<file path="src/rtl/alu_cmd_pipe.sv">
// Command FIFO feeding an external 4-bit ALU; the result is registered one edge after the command reaches the FIFO head.
// Valid/ready on both sides: in_ready is set by FIFO occupancy only, and a stalled result holds every out_* field stable.

module alu_cmd_pipe_fifo #(
  parameter int W     = 11,
  parameter int DEPTH = 4,
  parameter int CW    = 3
) (
  input  logic          clk,
  input  logic          rst_n,
  input  logic          i_push,
  input  logic [W-1:0]  i_dat,
  input  logic          i_pop,
  output logic [W-1:0]  o_dat,
  output logic [CW-1:0] o_count,
  output logic          o_empty
);
  localparam int AW = (DEPTH > 1) ? $clog2(DEPTH) : 1;
  localparam logic [AW-1:0] PTR_ONE = AW'(1);
  localparam logic [CW-1:0] CNT_ONE = CW'(1);

  logic [W-1:0]  r_mem [DEPTH];
  logic [AW-1:0] r_wr_ptr;
  logic [AW-1:0] r_rd_ptr;
  logic [CW-1:0] r_count;

  // Storage needs no reset; only pointers and count define what is valid.
  always_ff @(posedge clk) begin
    if (i_push) begin
      r_mem[r_wr_ptr] <= i_dat;
    end
  end

  always_ff @(posedge clk or negedge rst_n) begin
    if (!rst_n) begin
      r_wr_ptr <= '0;
      r_rd_ptr <= '0;
      r_count  <= '0;
    end else begin
      if (i_push) begin
        r_wr_ptr <= r_wr_ptr + PTR_ONE;
      end
      if (i_pop) begin
        r_rd_ptr <= r_rd_ptr + PTR_ONE;
      end
      case ({i_push, i_pop})
        2'b10:   r_count <= r_count + CNT_ONE;
        2'b01:   r_count <= r_count - CNT_ONE;
        default: r_count <= r_count;
      endcase
    end
  end

  assign o_dat   = r_mem[r_rd_ptr];
  assign o_count = r_count;
  assign o_empty = (r_count == '0);
endmodule

module alu_cmd_pipe #(
  parameter int DEPTH = 4,
  parameter int CW    = 3
) (
  input  logic          clk,
  input  logic          rst_n,
  input  logic          in_valid,
  output logic          in_ready,
  input  logic [2:0]    in_sel,
  input  logic [3:0]    in_a,
  input  logic [3:0]    in_b,
  output logic [3:0]    alu_a,
  output logic [3:0]    alu_b,
  output logic [2:0]    alu_sel,
  input  logic [3:0]    alu_out,
  input  logic          alu_carry,
  output logic          out_valid,
  input  logic          out_ready,
  output logic [3:0]    out_result,
  output logic          out_carry,
  output logic          out_zero,
  output logic [2:0]    out_sel,
  output logic [CW-1:0] count,
  output logic          busy
);
  typedef struct packed {
    logic [2:0] sel;
    logic [3:0] a;
    logic [3:0] b;
  } cmd_t;

  localparam int CMD_W = $bits(cmd_t);
  localparam logic [CW-1:0] FULL_CNT = CW'(DEPTH);

  cmd_t             w_in_cmd;
  cmd_t             w_head;
  logic [CMD_W-1:0] w_head_dat;
  logic [CW-1:0]    w_count;
  logic             w_empty;
  logic             w_push;
  logic             w_cap;
  logic             w_arith;

  logic             r_out_valid;
  logic [3:0]       r_out_result;
  logic             r_out_carry;
  logic             r_out_zero;
  logic [2:0]       r_out_sel;

  assign w_in_cmd = '{sel: in_sel, a: in_a, b: in_b};
  assign in_ready = (w_count < FULL_CNT);
  assign w_push   = in_valid && in_ready;
  // Pop when the head has somewhere to go: output slot empty or being drained.
  assign w_cap    = !w_empty && (!r_out_valid || out_ready);

  alu_cmd_pipe_fifo #(
    .W     (CMD_W),
    .DEPTH (DEPTH),
    .CW    (CW)
  ) u_fifo (
    .clk     (clk),
    .rst_n   (rst_n),
    .i_push  (w_push),
    .i_dat   (w_in_cmd),
    .i_pop   (w_cap),
    .o_dat   (w_head_dat),
    .o_count (w_count),
    .o_empty (w_empty)
  );

  assign w_head  = w_head_dat;
  assign alu_a   = w_empty ? 4'd0 : w_head.a;
  assign alu_b   = w_empty ? 4'd0 : w_head.b;
  assign alu_sel = w_empty ? 3'd0 : w_head.sel;
  // Only add (000) and sub (001) produce a meaningful CarryOut.
  assign w_arith = (w_head.sel[2:1] == 2'b00);

  always_ff @(posedge clk or negedge rst_n) begin
    if (!rst_n) begin
      r_out_valid  <= 1'b0;
      r_out_result <= 4'd0;
      r_out_carry  <= 1'b0;
      r_out_zero   <= 1'b0;
      r_out_sel    <= 3'd0;
    end else if (w_cap) begin
      r_out_valid  <= 1'b1;
      r_out_result <= alu_out;
      r_out_carry  <= w_arith ? alu_carry : 1'b0;
      r_out_zero   <= (alu_out == 4'd0);
      r_out_sel    <= w_head.sel;
    end else if (out_ready) begin
      r_out_valid  <= 1'b0;
    end
  end

  assign out_valid  = r_out_valid;
  assign out_result = r_out_result;
  assign out_carry  = r_out_carry;
  assign out_zero   = r_out_zero;
  assign out_sel    = r_out_sel;
  assign count      = w_count;
  assign busy       = !w_empty || r_out_valid;
endmodule
</file>
<file path="config.mk">
export PLATFORM = asap7
export DESIGN_NAME = alu_cmd_pipe
export DESIGN_NICKNAME = d
export VERILOG_FILES = /design/src/rtl/alu_cmd_pipe.sv
export SDC_FILE = /design/constraint.sdc
export NUM_CORES = 1
export LEC_CHECK = 0
export ABC_CLOCK_PERIOD_IN_PS = 670
export BUFFER_PORTS_ARGS = -buffer_cell BUFx4_ASAP7_75t_R
export CORE_UTILIZATION = 40
export CORNER = TC
export CTS_CLUSTER_DIAMETER = 25
export DETAILED_ROUTE_END_ITERATION = 6
export GPL_TIMING_DRIVEN = 0
export PLACE_DENSITY = 0.67
export SYNTH_ARGS = -nofsm -noshare
export SYNTH_HDL_FRONTEND = slang
export SYNTH_SLANG_ARGS = --single-unit
</file>
<file path="constraint.sdc">
# times in ps, capacitances in fF
create_clock -name clk -period 670 [get_ports clk]
set_clock_uncertainty 5 [all_clocks]
set_input_delay 0 -clock clk [delete_from_list [all_inputs] [get_ports clk]]
set_output_delay 0 -clock clk [all_outputs]
set_load 5 [all_outputs]
</file>
; ---- Word level (Yosys, flattened, before mapping)
; Memories as Yosys holds them, arrays and structs flattened.
; Cells that the tools add are included.
[totals]
n_memories = 1
output_inout_bits = 26
ramBits = 44
register_bits = 17
[memory_table]
columns = name, depth, word_bits, rd, rd_clocked_by_memory_dff, write_ports, line
row1 = u_fifo.r_mem, 4, 11, 1, 0, 1, 22  ; logic [W-1:0] r_mem [DEPTH];
[op_classes]
reduce_logical = 11
n_eq_ne = 2
addsub = 4
mux = 9
order_cmp = 1
[ops]
columns = cell, count
row1 = 4-bit 2-to-1 mux, 2
row2 = 3-bit case mux with 2 select lines, 1
row3 = 1-bit 2-to-1 mux, 5
row4 = "2-bit by 1-bit adder with 2-bit output, second input constant", 2
row5 = 4-bit zero test, 1
row6 = 2-bit nonzero test, 2
row7 = "3-bit by 1-bit adder with 3-bit output, second input constant", 1
row8 = 3-bit zero test, 1
row9 = "3-bit less-than comparator, second input constant", 1
row10 = 3-bit 2-to-1 mux, 1
row11 = "3-bit by 1-bit subtractor with 3-bit output, second input constant", 1
row12 = "2-bit by 1-bit == test with 1-bit output, second input constant", 1
row13 = "2-bit == test, second input constant", 1
row14 = 1-bit logical AND, 2
row15 = 1-bit zero test, 2
row16 = 2-bit zero test, 1
row17 = 1-bit logical OR, 2

; ---- Logic depth before layout (Yosys ltp)
; Gate-level depths: netlist of run 1.
[logic_depth]
ltp_word = 5
mapped_depth = 6
depth_no_buf = 4

; ---- By module
; Synthesis of run 1 repeated with hierarchy kept, for this count alone.
[unflattened]
cells_unflattened = 324
area_unflattened_um2 = 43.259
[by_module_without_submodules]
columns = module, n_inst, cells_each, seq_area_each_um2, area_per_inst_um2
row1 = alu_cmd_pipe_fifo, 1, 262, 15.484, 35.109
row2 = alu_cmd_pipe, 1, 62, 3.791, 8.150

; ---- Least setup slack after synthesis of run 1
; No wires, ideal clock.
[synth_path]
path_kind = flip-flop to flip-flop
start = reg u_fifo.r_count[2], in the netlist u_fifo.o_count[2]
end = reg r_out_zero, in the netlist out_zero
period_less_slack_ps = 264.0
t_arrival_ps = 232.0
setup_slack_ps = 406.0
path_stages_with_launch = 6
path_cell_list = DFFASRHQNx1 BUFx3 AND3x2 AO21x2 OR5x1 OAI21x1
[synth_between]
elab_chain_len = 3
[synth_rtl]
columns = item, line
row1 = start: declaration, 25  ; logic [CW-1:0] r_count;
row2 = start signal: assignment, 47  ; 2'b10: r_count <= r_count + CNT_ONE;
row3 = start signal: assignment, 48  ; 2'b01: r_count <= r_count - CNT_ONE;
row4 = start signal: assignment, 49  ; default: r_count <= r_count;
row5 = 3-bit zero test, 56  ; assign o_empty = (r_count == '0);
row6 = 1-bit zero test, 112  ; assign w_cap = !w_empty && (!r_out_valid || out_ready);
row7 = 1-bit logical AND, 112
row8 = end signal: assignment, 147  ; r_out_zero <= (alu_out == 4'd0);
row9 = end: declaration, 105  ; logic r_out_zero;
; No other way between the ends.
; A chain may end at the register's enable or synchronous reset.

; ---- Worst setup path after layout of run 1
[layout_path]
start = reg u_fifo.r_rd_ptr[0]
end = out alu_a[1]
[layout_between]
elab_chain_len = 2
[layout_rtl]
columns = item, line
row1 = start: declaration, 24  ; logic [AW-1:0] r_rd_ptr;
row2 = start signal: assignment, 44  ; r_rd_ptr <= r_rd_ptr + PTR_ONE;
row3 = memory read 4 x 11 bit, --
row4 = 4-bit 2-to-1 mux, 130  ; assign alu_a = w_empty ? 4'd0 : w_head.a;
row5 = end: declaration, 70  ; output logic [3:0] alu_a,
; No other way between the ends.

==> impl_metrics.json, run 1 <==
{
  "status": "finished clean",
  "worstMarginPinSlew_ps": 77.0,
  "antenna_cells": 0,
  "path_buf_inv": 4,
  "syn_area_um2": 41.1,
  "overflow": 0,
  "fp-row-count": 37,
  "grt_pass1_wl_um": 1430,
  "power.density_nw_per_um2": 12900,
  "r2r_end": "out_zero$_DFFE_PN0P_",
  "firstDrtPassIters": 2,
  "p_int_mw": 0.462,
  "cp_slowest_cell": "DFFASRHQNx1",
  "setup_tns_ps": 0,
  "cts_tree": "done",
  "layout_min_cycle_time_ps": 323,
  "clockRootBuffer": "BUFx2",
  "hold-worst-slack_ps": 1.55,
  "cp-end-kind": "primary output",
  "htreeDepth": 3,
  "ir_drop_mv": 4.62,
  "switchingPower_mw": 0.257,
  "final_util": 0.552,
  "post_drt_wl_per_cell_um": 1.65,
  "die-area_um2": 147,
  "drc": 0,
  "grt_util_all_layers": 0.0759,
  "cp_top_family": "buffers and inverters",
  "dr.max_layer_used": "M5",
  "critPathArrivalTime_ps": 318,
  "fin_crit_sh": 0.482,
  "die_height_um": 12.1,
  "power_frac_seq": 0.325,
  "hold_path.class": "in -> async",
  "dp_hpwl_um": 562,
  "synth_cell_type_count": 26,
  "r2r_start": "u_fifo.o_count[2]$_DFFE_PN0P_",
  "p_leak_nw": 45.3,
  "wirelength_um": 871,
  "io_pins": 46,
  "start_util": 0.407,
  "wl_m4_um": 63,
  "seq_area_frac_synth": 0.469,
  "crit_type": "reg -> out",
  "final_cell_mix": "84 x BUFx2, 50 x AO21x1, 45 x BUFx4, 44 x DFFHQNx1",
  "core_area_um2": 101,
  "yosys_warnings": 1,
  "cp.depth": 6,
  "reg2reg_depth": 7,
  "numCtsBuffers": 9,
  "power_frac_comb": 0.524,
  "cts_buffer_depth": 2,
  "first_global_vias": 3113,
  "critical_path.startpoint": "u_fifo.r_rd_ptr[0]$_DFFE_PN0P_",
  "portBuffers": 45,
  "drt_iter0_drc": 78,
  "route.m3.wl_um": 441,
  "cts_num_sinks": 61,
  "max_stage_delay_ps": 63,
  "postCtsSetupRepairBufs": 0,
  "place.gp.congestion": 0.516,
  "die_w_um": 12.1,
  "drv_slew": 0,
  "m2_length_um": 342,
  "postRouteAntennaNets": 0,
  "crit_path_cell_trace": "BUFx3 > BUFx3 > BUFx3 > OA211x2 > OA21x2 > BUFx4",
  "endpoint": "alu_a[1]",
  "synth_area_per_cell_um2": 0.132,
  "netlist_instances": 312,
  "nets": 469,
  "drive_gt1_frac": 0.463,
  "stdcell_count": 528,
  "critPathLaunchType": "flop",
  "dp.cells": 447,
  "totalPowerFinal_mw": 0.718,
  "setup_viol": 0,
  "cap_violations": 0,
  "cts_resized": 0,
  "p_sw_frac": 0.357,
  "maxSlewHeadroom": 0.759,
  "clkPwrFrac": 0.151,
  "areaGrowthSynthToFinish_pct": 35.5,
  "routed_via_density": 5.86,
  "rsz0062_at_grt": "no",
  "grt_max_degree": 18,
  "clk_pin_slew_worst_paths_ps": 34,
  "clk_latency_ps": 62,
  "reg2reg_setup_slack_ps": 392,
  "fmax_mhz": 3100,
  "cp.required_ps": 665,
  "final-hold-violation-count": 0,
  "synth-seq-cells": 61,
  "path_max_fanout": 10,
  "via_count": 3094,
  "final_common_cell": "BUFx2",
  "cp_common_cell": "BUFx3"
}
-- cells in the mapped netlist --
cell,instances,area (µm²)
AND4x1,1,0.102
AND2x2,16,1.40
NAND2x1,26,2.27
DFFHQNx1,44,12.8
DFFASRHQNx1,17,6.44
AND3x1,1,0.0875
OR5x1,1,0.117
NOR2x1,39,3.41
BUFx6f,1,0.146
AND4x2,3,0.350
NAND3x1,1,0.160
INVx1,39,1.71
AND3x2,1,0.102
AO21x2,1,0.102
OA211x2,23,2.68
OAI21x1,1,0.117
TIEHIx1,1,0.0437
AO32x1,1,0.117
OR3x1,4,0.350
OR4x1,1,0.102
OA21x2,15,1.53
XNOR2x1,1,0.175
AO21x1,50,4.37
XNOR2x2,5,0.802
BUFx3,10,0.875
BUFx2,9,0.656
-- flip-flops by register name (all words and copies together), names as in the netlist --
name,flops
out_carry,1
out_result,4
out_sel,3
out_valid,1
out_zero,1
u_fifo.o_count,3
u_fifo.r_mem,44
u_fifo.r_rd_ptr,2
u_fifo.r_wr_ptr,2
-- power groups by stage --
| stage | sequential, mW | clock (mW) | combinational [mW] |
|---|---|---|---|
| after floorplan | 0.237 | 0 | 0.279 |
| after global placement | 0.238 | 0 | 0.358 |
| after detailed placement | 0.238 | 0 | 0.360 |
| after CTS | 0.234 | 0.109 | 0.378 |
| after global routing | 0.237 | 0.112 | 0.394 |
| final | 0.233 | 0.108 | 0.377 |
-- worst min-delay path, cell delays in order --
cell and delay, ps:
BUFx2 13, BUFx2 16, BUFx2 16, BUFx4 21, BUFx2 41
-- routing by layer --
layer  vias up  GRT usage
M6           0          0
M3         125      0.164
M4          25     0.0210
M1        1270          -
M7           -          0
M2        1674      0.161
M5           0     0.0228
-- per-stage QoR --
stage                     setup slack [ps]  instance area [µm²]
after detailed placement               424                 48.5
after floorplan                        406                 41.8
after global placement                 423                 48.5
after global routing                   335                 55.6
final                                  347                 55.6
after CTS                              346                 55.6
-- worst min path at each step --
stage / startpoint / endpoint / slack (ps) / depth (start not counted)
floorplan: rst_n / out_carry$_DFFE_PN0P_ / -26 / 0
global placement: rst_n / u_fifo.o_count[2]$_DFFE_PN0P_ / 4 / 1
detailed placement: rst_n / u_fifo.o_count[2]$_DFFE_PN0P_ / 4 / 1
CTS: rst_n / u_fifo.o_count[2]$_DFFE_PN0P_ / 2 / 5
global route: alu_out[0] / out_result[0]$_DFFE_PN0P_ / 2 / 5
finish: rst_n / u_fifo.o_count[2]$_DFFE_PN0P_ / 2 / 5
-- logic make-up after synthesis --
kind of cell	after synthesis	share of synthesized area
and+or+nand+nor	94	0.206
AOI/OAI and AO/OA	91	0.217
DFF	61	0.469
buffers and inverters	59	0.0824
xor gates and xnor gates	6	0.0238
other	1	0.00107
-- final cells by class --
| class | instances | area, µm² |
|---|---|---|
| Fill cell | 531 | 45.2 |
| Sequential cell | 61 | 19.3 |
| Multi-Input combinational cell | 191 | 18.4 |
| Timing Repair Buffer | 110 | 9.33 |
| Clock buffer | 14 | 2.25 |
| Tap cell | 74 | 2.16 |
| Inverter | 39 | 1.71 |
| Buffer | 20 | 1.68 |
| Tie cell | 17 | 0.744 |
| Clock inverter | 2 | 0.146 |
-- repair_timing --
action / 4_1_cts / 5_1_grt
endpoints found under the hold margin: 72 / 0
endpoints found under the setup margin: 0 / 0
hold buffers: 65 / 0
Note: power is estimated with default switching activity, not from simulation.
==> run 2, diff against run 1 <==
- ABC_CLOCK_PERIOD_IN_PS: 670 -> 270
- PLACE_DENSITY: 0.67 -> 0.69
- clock period: 670 -> 270 ps (I/O delays scaled with it)
==> run 2 against run 1 <==
The run now ends with negative setup slack unresolved. Flip-flop and latch count unchanged. Via count grew 0.58%. Register-to-register slack worse by 380 ps. Clock power grew 71%. Sequential power up 150%. Combinational power increased to 2.8 times the previous value. Global-route usage increased by 0.15 points. Final area is 2.3% higher. First-iteration DRC count fell by 1.3%. Critical path type unchanged. Sequential share of layout area fell by 0.77 points.
==> impl_metrics.json, run 2 (synthesis results as in run 1) <==
{
  "worstMarginPinSlew_ps": 78.4,
  "crit_path_cell_trace": "BUFx6f > BUFx12f > NAND2x1 > OA211x2 > NOR2x1 > NOR2x1 > BUFx6f",
  "stdcell_count": 535,
  "io_pins": 46,
  "post_drt_wl_per_cell_um": 1.68,
  "maxSlewHeadroom": 0.755,
  "final-hold-violation-count": 0,
  "ir_drop_mv": 9.25,
  "die_w_um": 12.1,
  "wl_m4_um": 61,
  "dp.cells": 447,
  "postRouteAntennaNets": 0,
  "cp_slowest_cell": "DFFASRHQNx1",
  "clockRootBuffer": "BUFx2",
  "grt_pass1_wl_um": 1440,
  "dp_hpwl_um": 553,
  "grt_util_all_layers": 0.0774,
  "cp-end-kind": "primary output",
  "max_stage_delay_ps": 63,
  "cts_buffer_depth": 2,
  "wirelength_um": 897,
  "p_leak_nw": 47.2,
  "layout_setup_ws_ps": -9.36,
  "numCtsBuffers": 9,
  "fmax_mhz": 3580,
  "largest_reg_flops": 44,
  "routed_via_density": 5.82,
  "drc": 0,
  "place.gp.congestion": 0.517,
  "grt.busiest_layer": "M2",
  "route.m3.wl_um": 454,
  "setup_tns_ps": -84.8,
  "rsz0062_at_grt": "yes",
  "grt_use_m2": 0.170,
  "areaGrowthSynthToFinish_pct": 38.6,
  "antenna_cells": 0,
  "clk_latency_ps": 62,
  "drv_slew": 0,
  "largest_register": "u_fifo.r_mem",
  "fin_area_um2": 56.9,
  "setup_viol": 11,
  "cap_violations": 0,
  "cp.required_ps": 265,
  "portBuffers": 45,
  "grt_max_degree": 18,
  "htreeDepth": 3,
  "drt_iter0_drc": 77,
  "first_global_vias": 2997,
  "cts_tree": "done",
  "status": "finished, violations left",
  "start_util": 0.407,
  "via_count": 3112,
  "grt_use_m3": 0.160,
  "critPathLaunchType": "flop",
  "dpl_cell_area_um2": 48.5,
  "overflow": 0,
  "drive_gt1_frac": 0.475,
  "die-area_um2": 147,
  "fp-row-count": 37,
  "n_fill_cell": 553,
  "fin_crit_sh": 1.03,
  "nets": 476,
  "crit_type": "reg -> out",
  "cts_num_sinks": 61,
  "m2_length_um": 361,
  "firstDrtPassIters": 3,
  "final_common_cell": "BUFx2",
  "grt_use_m4": 0.0296,
  "path_max_fanout": 7,
  "failed_checks": "negative setup slack",
  "clk_pin_slew_worst_paths_ps": 32,
  "hold_path.class": "in -> reg",
  "die_height_um": 12.1,
  "power.density_nw_per_um2": 32100,
  "critPathArrivalTime_ps": 274,
  "core_area_um2": 101,
  "layout_min_cycle_time_ps": 279,
  "final_cell_mix": "79 x BUFx2, 50 x AO21x1, 44 x DFFHQNx1, 39 x NOR2x1, 38 x INVx1"
}
[run 2: cell count changes in the layout (fill, tap and decap cells not counted), sizes merged]
cell	before	now
BUF	144	151
[run 2: area by class of cell]
class	count	area, µm²	share of cell area
buffer	20	2.35	0.0413
clock buffer	14	1.41	0.0249
clock inverter	2	0.146	0.00256
inverter	39	1.72	0.0302
multi-input combinational	191	18.4	0.324
sequential	61	19.3	0.339
tap	74	2.16	0.0379
tie	17	0.744	0.0131
timing repair buffer	117	10.7	0.188
[run 2: worst paths after layout]
check	from	to	slack (ps)	cells after the start
hold / removal	alu_out[3]	out_result[3]$_DFFE_PN0P_	8	5
hold reg to reg	out_zero$_DFFE_PN0P_	out_zero$_DFFE_PN0P_	53	1
setup / recovery	u_fifo.r_rd_ptr[0]$_DFFE_PN0P_	alu_sel[2]	-9	7
max in group asynchronous	rst_n	u_fifo.r_wr_ptr[0]$_DFFE_PN0P_	212	6
min in group asynchronous	rst_n	u_fifo.o_count[2]$_DFFE_PN0P_	17	6
setup reg to reg	u_fifo.o_count[2]$_DFFE_PN0P_	out_zero$_DFFE_PN0P_	14	6
[run 2: worst max-delay path: cells and delay by family, from the launching register on]
kind / cells / cell delay [ps]
AO/OA/AOI/OAI: 1 / 37
buffers and inverters: 3 / 68
flip-flops: 1 / 63
AND/OR/NAND/NOR: 3 / 40
[run 2: where the power goes]
group          internal, mW  switching [mW]
sequential            0.495          0.0845
combinational         0.580           0.480
clock                0.0871          0.0982
[run 2: per-stage QoR]
step / worst slack (ps) / power [mW] / util / hold WS [ps]
5_1_grt: -23.4 / 1.89 / 0.564 / 1.91
4_1_cts: -11.4 / 1.81 / 0.559 / 0.0477
3_5_place_dp: 22.8 / 1.48 / 0.481 / 3.97
2_1_floorplan: 6.02 / 1.28 / - / -26.2
6_report: -9.36 / 1.82 / 0.564 / 7.68
3_3_place_gp: 23.1 / 1.48 / 0.481 / 3.75
[run 2: repair_timing]
item | in CTS | in global routing
hold endpoints to repair | 72 | 3
setup buffers | 2 | 2
endpoints found under the setup margin | 11 | 11
gates cloned | 2 | 1
pin swaps | 7 | 7
hold buffers | 63 | 2
resized for setup | 45 | 4
[run 2: layer usage]
layer	part of all wire	up-vias
M1	-	1284
M2	0.40	1680
M3	0.51	126
M4	0.068	22
M5	0.022	0
M6	0	0
M7	0	-
==> run 3, diff against run 2 <==
--- a/config.mk
+++ b/config.mk
@@ -6,5 +6,5 @@
 export NUM_CORES = 1
 export LEC_CHECK = 0
-export ABC_CLOCK_PERIOD_IN_PS = 270
+export ABC_CLOCK_PERIOD_IN_PS = 240
 export BUFFER_PORTS_ARGS = -buffer_cell BUFx4_ASAP7_75t_R
 export CORE_UTILIZATION = 40
@@ -16,3 +16,5 @@
 export SYNTH_ARGS = -nofsm -noshare
 export SYNTH_HDL_FRONTEND = slang
+export SYNTH_HIERARCHICAL = 1
+export SYNTH_MINIMUM_KEEP_SIZE = 0
 export SYNTH_SLANG_ARGS = --single-unit
==> constraint.sdc (replaced) <==
# times in ps, capacitances in fF
create_clock -name clk -period 240 [get_ports clk]
set_clock_uncertainty 5 [all_clocks]
set_input_delay 48 -clock clk [delete_from_list [all_inputs] [get_ports clk]]
set_output_delay 48 -clock clk [all_outputs]
set_load 5 [all_outputs]
==> run 3 against run 2 <==
The run still ends with negative setup slack unresolved. Sequential share of layout area is 2.4 points lower. Sequential power is 23% higher. Final area is 7.7% higher. Non-clock buffer count is 31 lower. Combinational power is 39% higher. Critical path type unchanged.
==> impl_metrics.json, run 3 <==
{
  "status": "finished, violations left",
  "failed_checks": "negative setup slack",
  "clk_pin_slew_worst_paths_ps": 33,
  "nets": 457,
  "ys_top_cells_by_count": "58 x NOR2x1, 56 x AO21x1, 44 x DFFHQNx1, 41 x INVx1, 17 x DFFASRHQNx1",
  "drive_gt1_frac": 0.517,
  "clockRootBuffer": "BUFx2",
  "clk_latency_ps": 62,
  "largest_register": "u_fifo/r_mem",
  "setup_viol": 63,
  "fp-row-count": 38,
  "final_cell_mix": "56 x AO21x1, 44 x DFFHQNx1, 39 x BUFx6f, 38 x NOR2x2, 35 x INVx1",
  "final_common_cell": "AO21x1",
  "cts_buffer_depth": 2,
  "grt_max_degree": 18,
  "antenna_cells": 0,
  "seq_area_frac_synth": 0.446,
  "grt_pass1_wl_um": 1470,
  "via_count": 3033,
  "cp.required_ps": 187,
  "htreeDepth": 3,
  "syn_area_um2": 43.3,
  "die-area_um2": 154,
  "die_w_um": 12.4,
  "hold_path.class": "in -> reg",
  "die_height_um": 12.4,
  "yosys-top-cells-area": "DFFHQNx1 30%, DFFASRHQNx1 15%, NOR2x1 12%, AO21x1 11%, INVx1 4.1%",
  "drv_slew": 0,
  "fmax_mhz": 2910,
  "ir_drop_mv": 14.5,
  "ys.flop_type": "DFFHQNx1",
  "layout_min_cycle_time_ps": 344,
  "firstDrtPassIters": 2,
  "routed_via_density": 5.87,
  "start_util": 0.407,
  "rsz0062_at_grt": "yes",
  "synth_cell_type_count": 27,
  "drc": 0,
  "stdcell_count": 517,
  "areaGrowthSynthToFinish_pct": 41.7,
  "portBuffers": 45,
  "synth_comb_area_leader": "simple AND/OR/NAND/NOR gates",
  "worstMarginPinSlew_ps": 74.1,
  "power.density_nw_per_um2": 39200,
  "cts_num_sinks": 61,
  "dp_hpwl_um": 581,
  "critPathLaunchType": "flop",
  "first_global_vias": 2998,
  "core_area_um2": 106,
  "setup_tns_ps": -1480,
  "cts_tree": "done",
  "yosysMostFrequentCell": "NOR2x1",
  "synth-seq-cells": 61,
  "async_flop_share": 0.279,
  "cp-end-kind": "primary output",
  "grt_util_all_layers": 0.0770,
  "critPathArrivalTime_ps": 291,
  "numCtsBuffers": 9,
  "yosysTopAreaCellShare": 0.297,
  "netlist_instances": 324,
  "fin_crit_sh": 1.43,
  "synthAdderAreaFrac": 0,
  "yosys_warnings": 33,
  "p_leak_nw": 56.8,
  "overflow": 0,
  "synthSimpleGateAreaFrac": 0.223,
  "layout_setup_ws_ps": -104,
  "largest_reg_flops": 44,
  "postRouteAntennaNets": 0,
  "maxSlewHeadroom": 0.768,
  "place.gp.congestion": 0.534,
  "drt_iter0_drc": 54,
  "synth_area_per_cell_um2": 0.134,
  "crit_type": "reg -> out",
  "dp.cells": 460,
  "cap_violations": 0,
  "synth_top_area_cell": "DFFHQNx1",
  "io_pins": 46,
  "post_drt_wl_per_cell_um": 1.81,
  "synth_xor_xnor_area_share": 0.0260,
  "wirelength_um": 937,
  "final-hold-violation-count": 0,
  "synth_compound_area_frac": 0.195,
  "path_max_fanout": 8
}
==> run 3: changes by cell type in the layout (fill, tap and decap cells not counted), moves of 6 or more <==
cell | before | now
NOR2x2 | 0 | 38
BUFx6f | 17 | 39
NOR2x1 | 39 | 22
OA21x2 | 15 | 8
BUFx2 | 79 | 12
AO21x1 | 50 | 56
BUFx3 | 11 | 25
AO21x2 | 1 | 12
OA211x2 | 23 | 11
AND2x2 | 16 | 8
NAND2x1 | 25 | 8
==> run 3: through the flow <==
step,setup WS (ps),util,power (mW),hold WS (ps),instance area (µm²)
6_report,-104,0.576,2.40,6.38,61.3
5_1_grt,-114,0.576,2.48,1.42,61.3
3_5_place_dp,-55.9,0.482,1.86,51.4,51.3
3_3_place_gp,-54.6,0.482,1.85,51.7,51.3
2_1_floorplan,-20.0,-,1.61,21.8,44.5
4_1_cts,-104,0.553,2.32,5.51,58.8
==> run 3: per-layer routing <==
| metal | vias up | routed length, µm | GRT usage |
|---|---|---|---|
| M4 | 21 | 87 | 0.0274 |
| M3 | 152 | 476 | 0.163 |
| M6 | 0 | 0 | 0 |
| M7 | - | 0 | 0 |
| M1 | 1240 | - | - |
| M5 | 0 | 16 | 0.0158 |
| M2 | 1620 | 357 | 0.168 |
==> run 3: logic make-up after synthesis <==
group | after synthesis
buffers and inverters | 62
XOR/XNOR | 7
AND/OR/NAND/NOR | 103
flip-flops | 61
other | 2
AO/OA/AOI/OAI | 89
==> run 3: layout make-up <==
cell class | instances | area (µm²)
clock buffers | 13 | 1.53
flip-flops and latches | 61 | 19.3
tie cells | 17 | 0.744
fillers | 509 | 45.1
inverters | 43 | 2.06
clock inverters | 2 | 0.146
plain buffers | 18 | 2.99
multi-input cells | 199 | 22.0
well taps | 76 | 2.22
repair buffers | 88 | 10.4
==> run 3: worst paths after layout <==
check	cells after the start	slack [ps]	startpoint	endpoint
worst max-delay path	7	-104	u_fifo/r_rd_ptr[0]$_DFFE_PN0P_	alu_sel[2]
worst min-delay path	2	6	in_b[3]	u_fifo/r_mem[1][3]$_DFFE_PP_
worst max register to register	8	-56	u_fifo/r_rd_ptr[0]$_DFFE_PN0P_	out_carry$_DFFE_PN0P_
worst min register to register	1	51	out_zero$_DFFE_PN0P_	out_zero$_DFFE_PN0P_
max in group asynchronous	3	184	rst_n	u_fifo/r_rd_ptr[0]$_DFFE_PN0P_
min in group asynchronous	3	20	rst_n	out_result[2]$_DFFE_PN0P_
==> run 3: timing repair <==
action / in CTS / in global routing
hold buffers: 2 / 0
hold endpoints to repair: 17 / 0
setup buffers: 31 / 6
endpoints found under the setup margin: 65 / 70
gates resized for setup: 88 / 33
cloned: 4 / 1
pin swaps: 6 / 4
==> run 3: power breakdown <==
part	total, mW	internal (mW)	switching, mW	leakage, nW
Sequential	0.712	0.565	0.147	13.2
Combinational	1.47	0.841	0.627	41.5
Clock	0.223	0.114	0.109	2.06
Total	2.40	1.52	0.882	56.8
==> run 3: worst max-delay path, stage by stage, from the launching register on <==
cell and delay [ps]:
DFFASRHQNx1 63, BUFx6f 27, BUFx12f 22, NAND2x2 7, OA211x2 34, AO21x1 28, AND2x2 24, BUFx6f 19
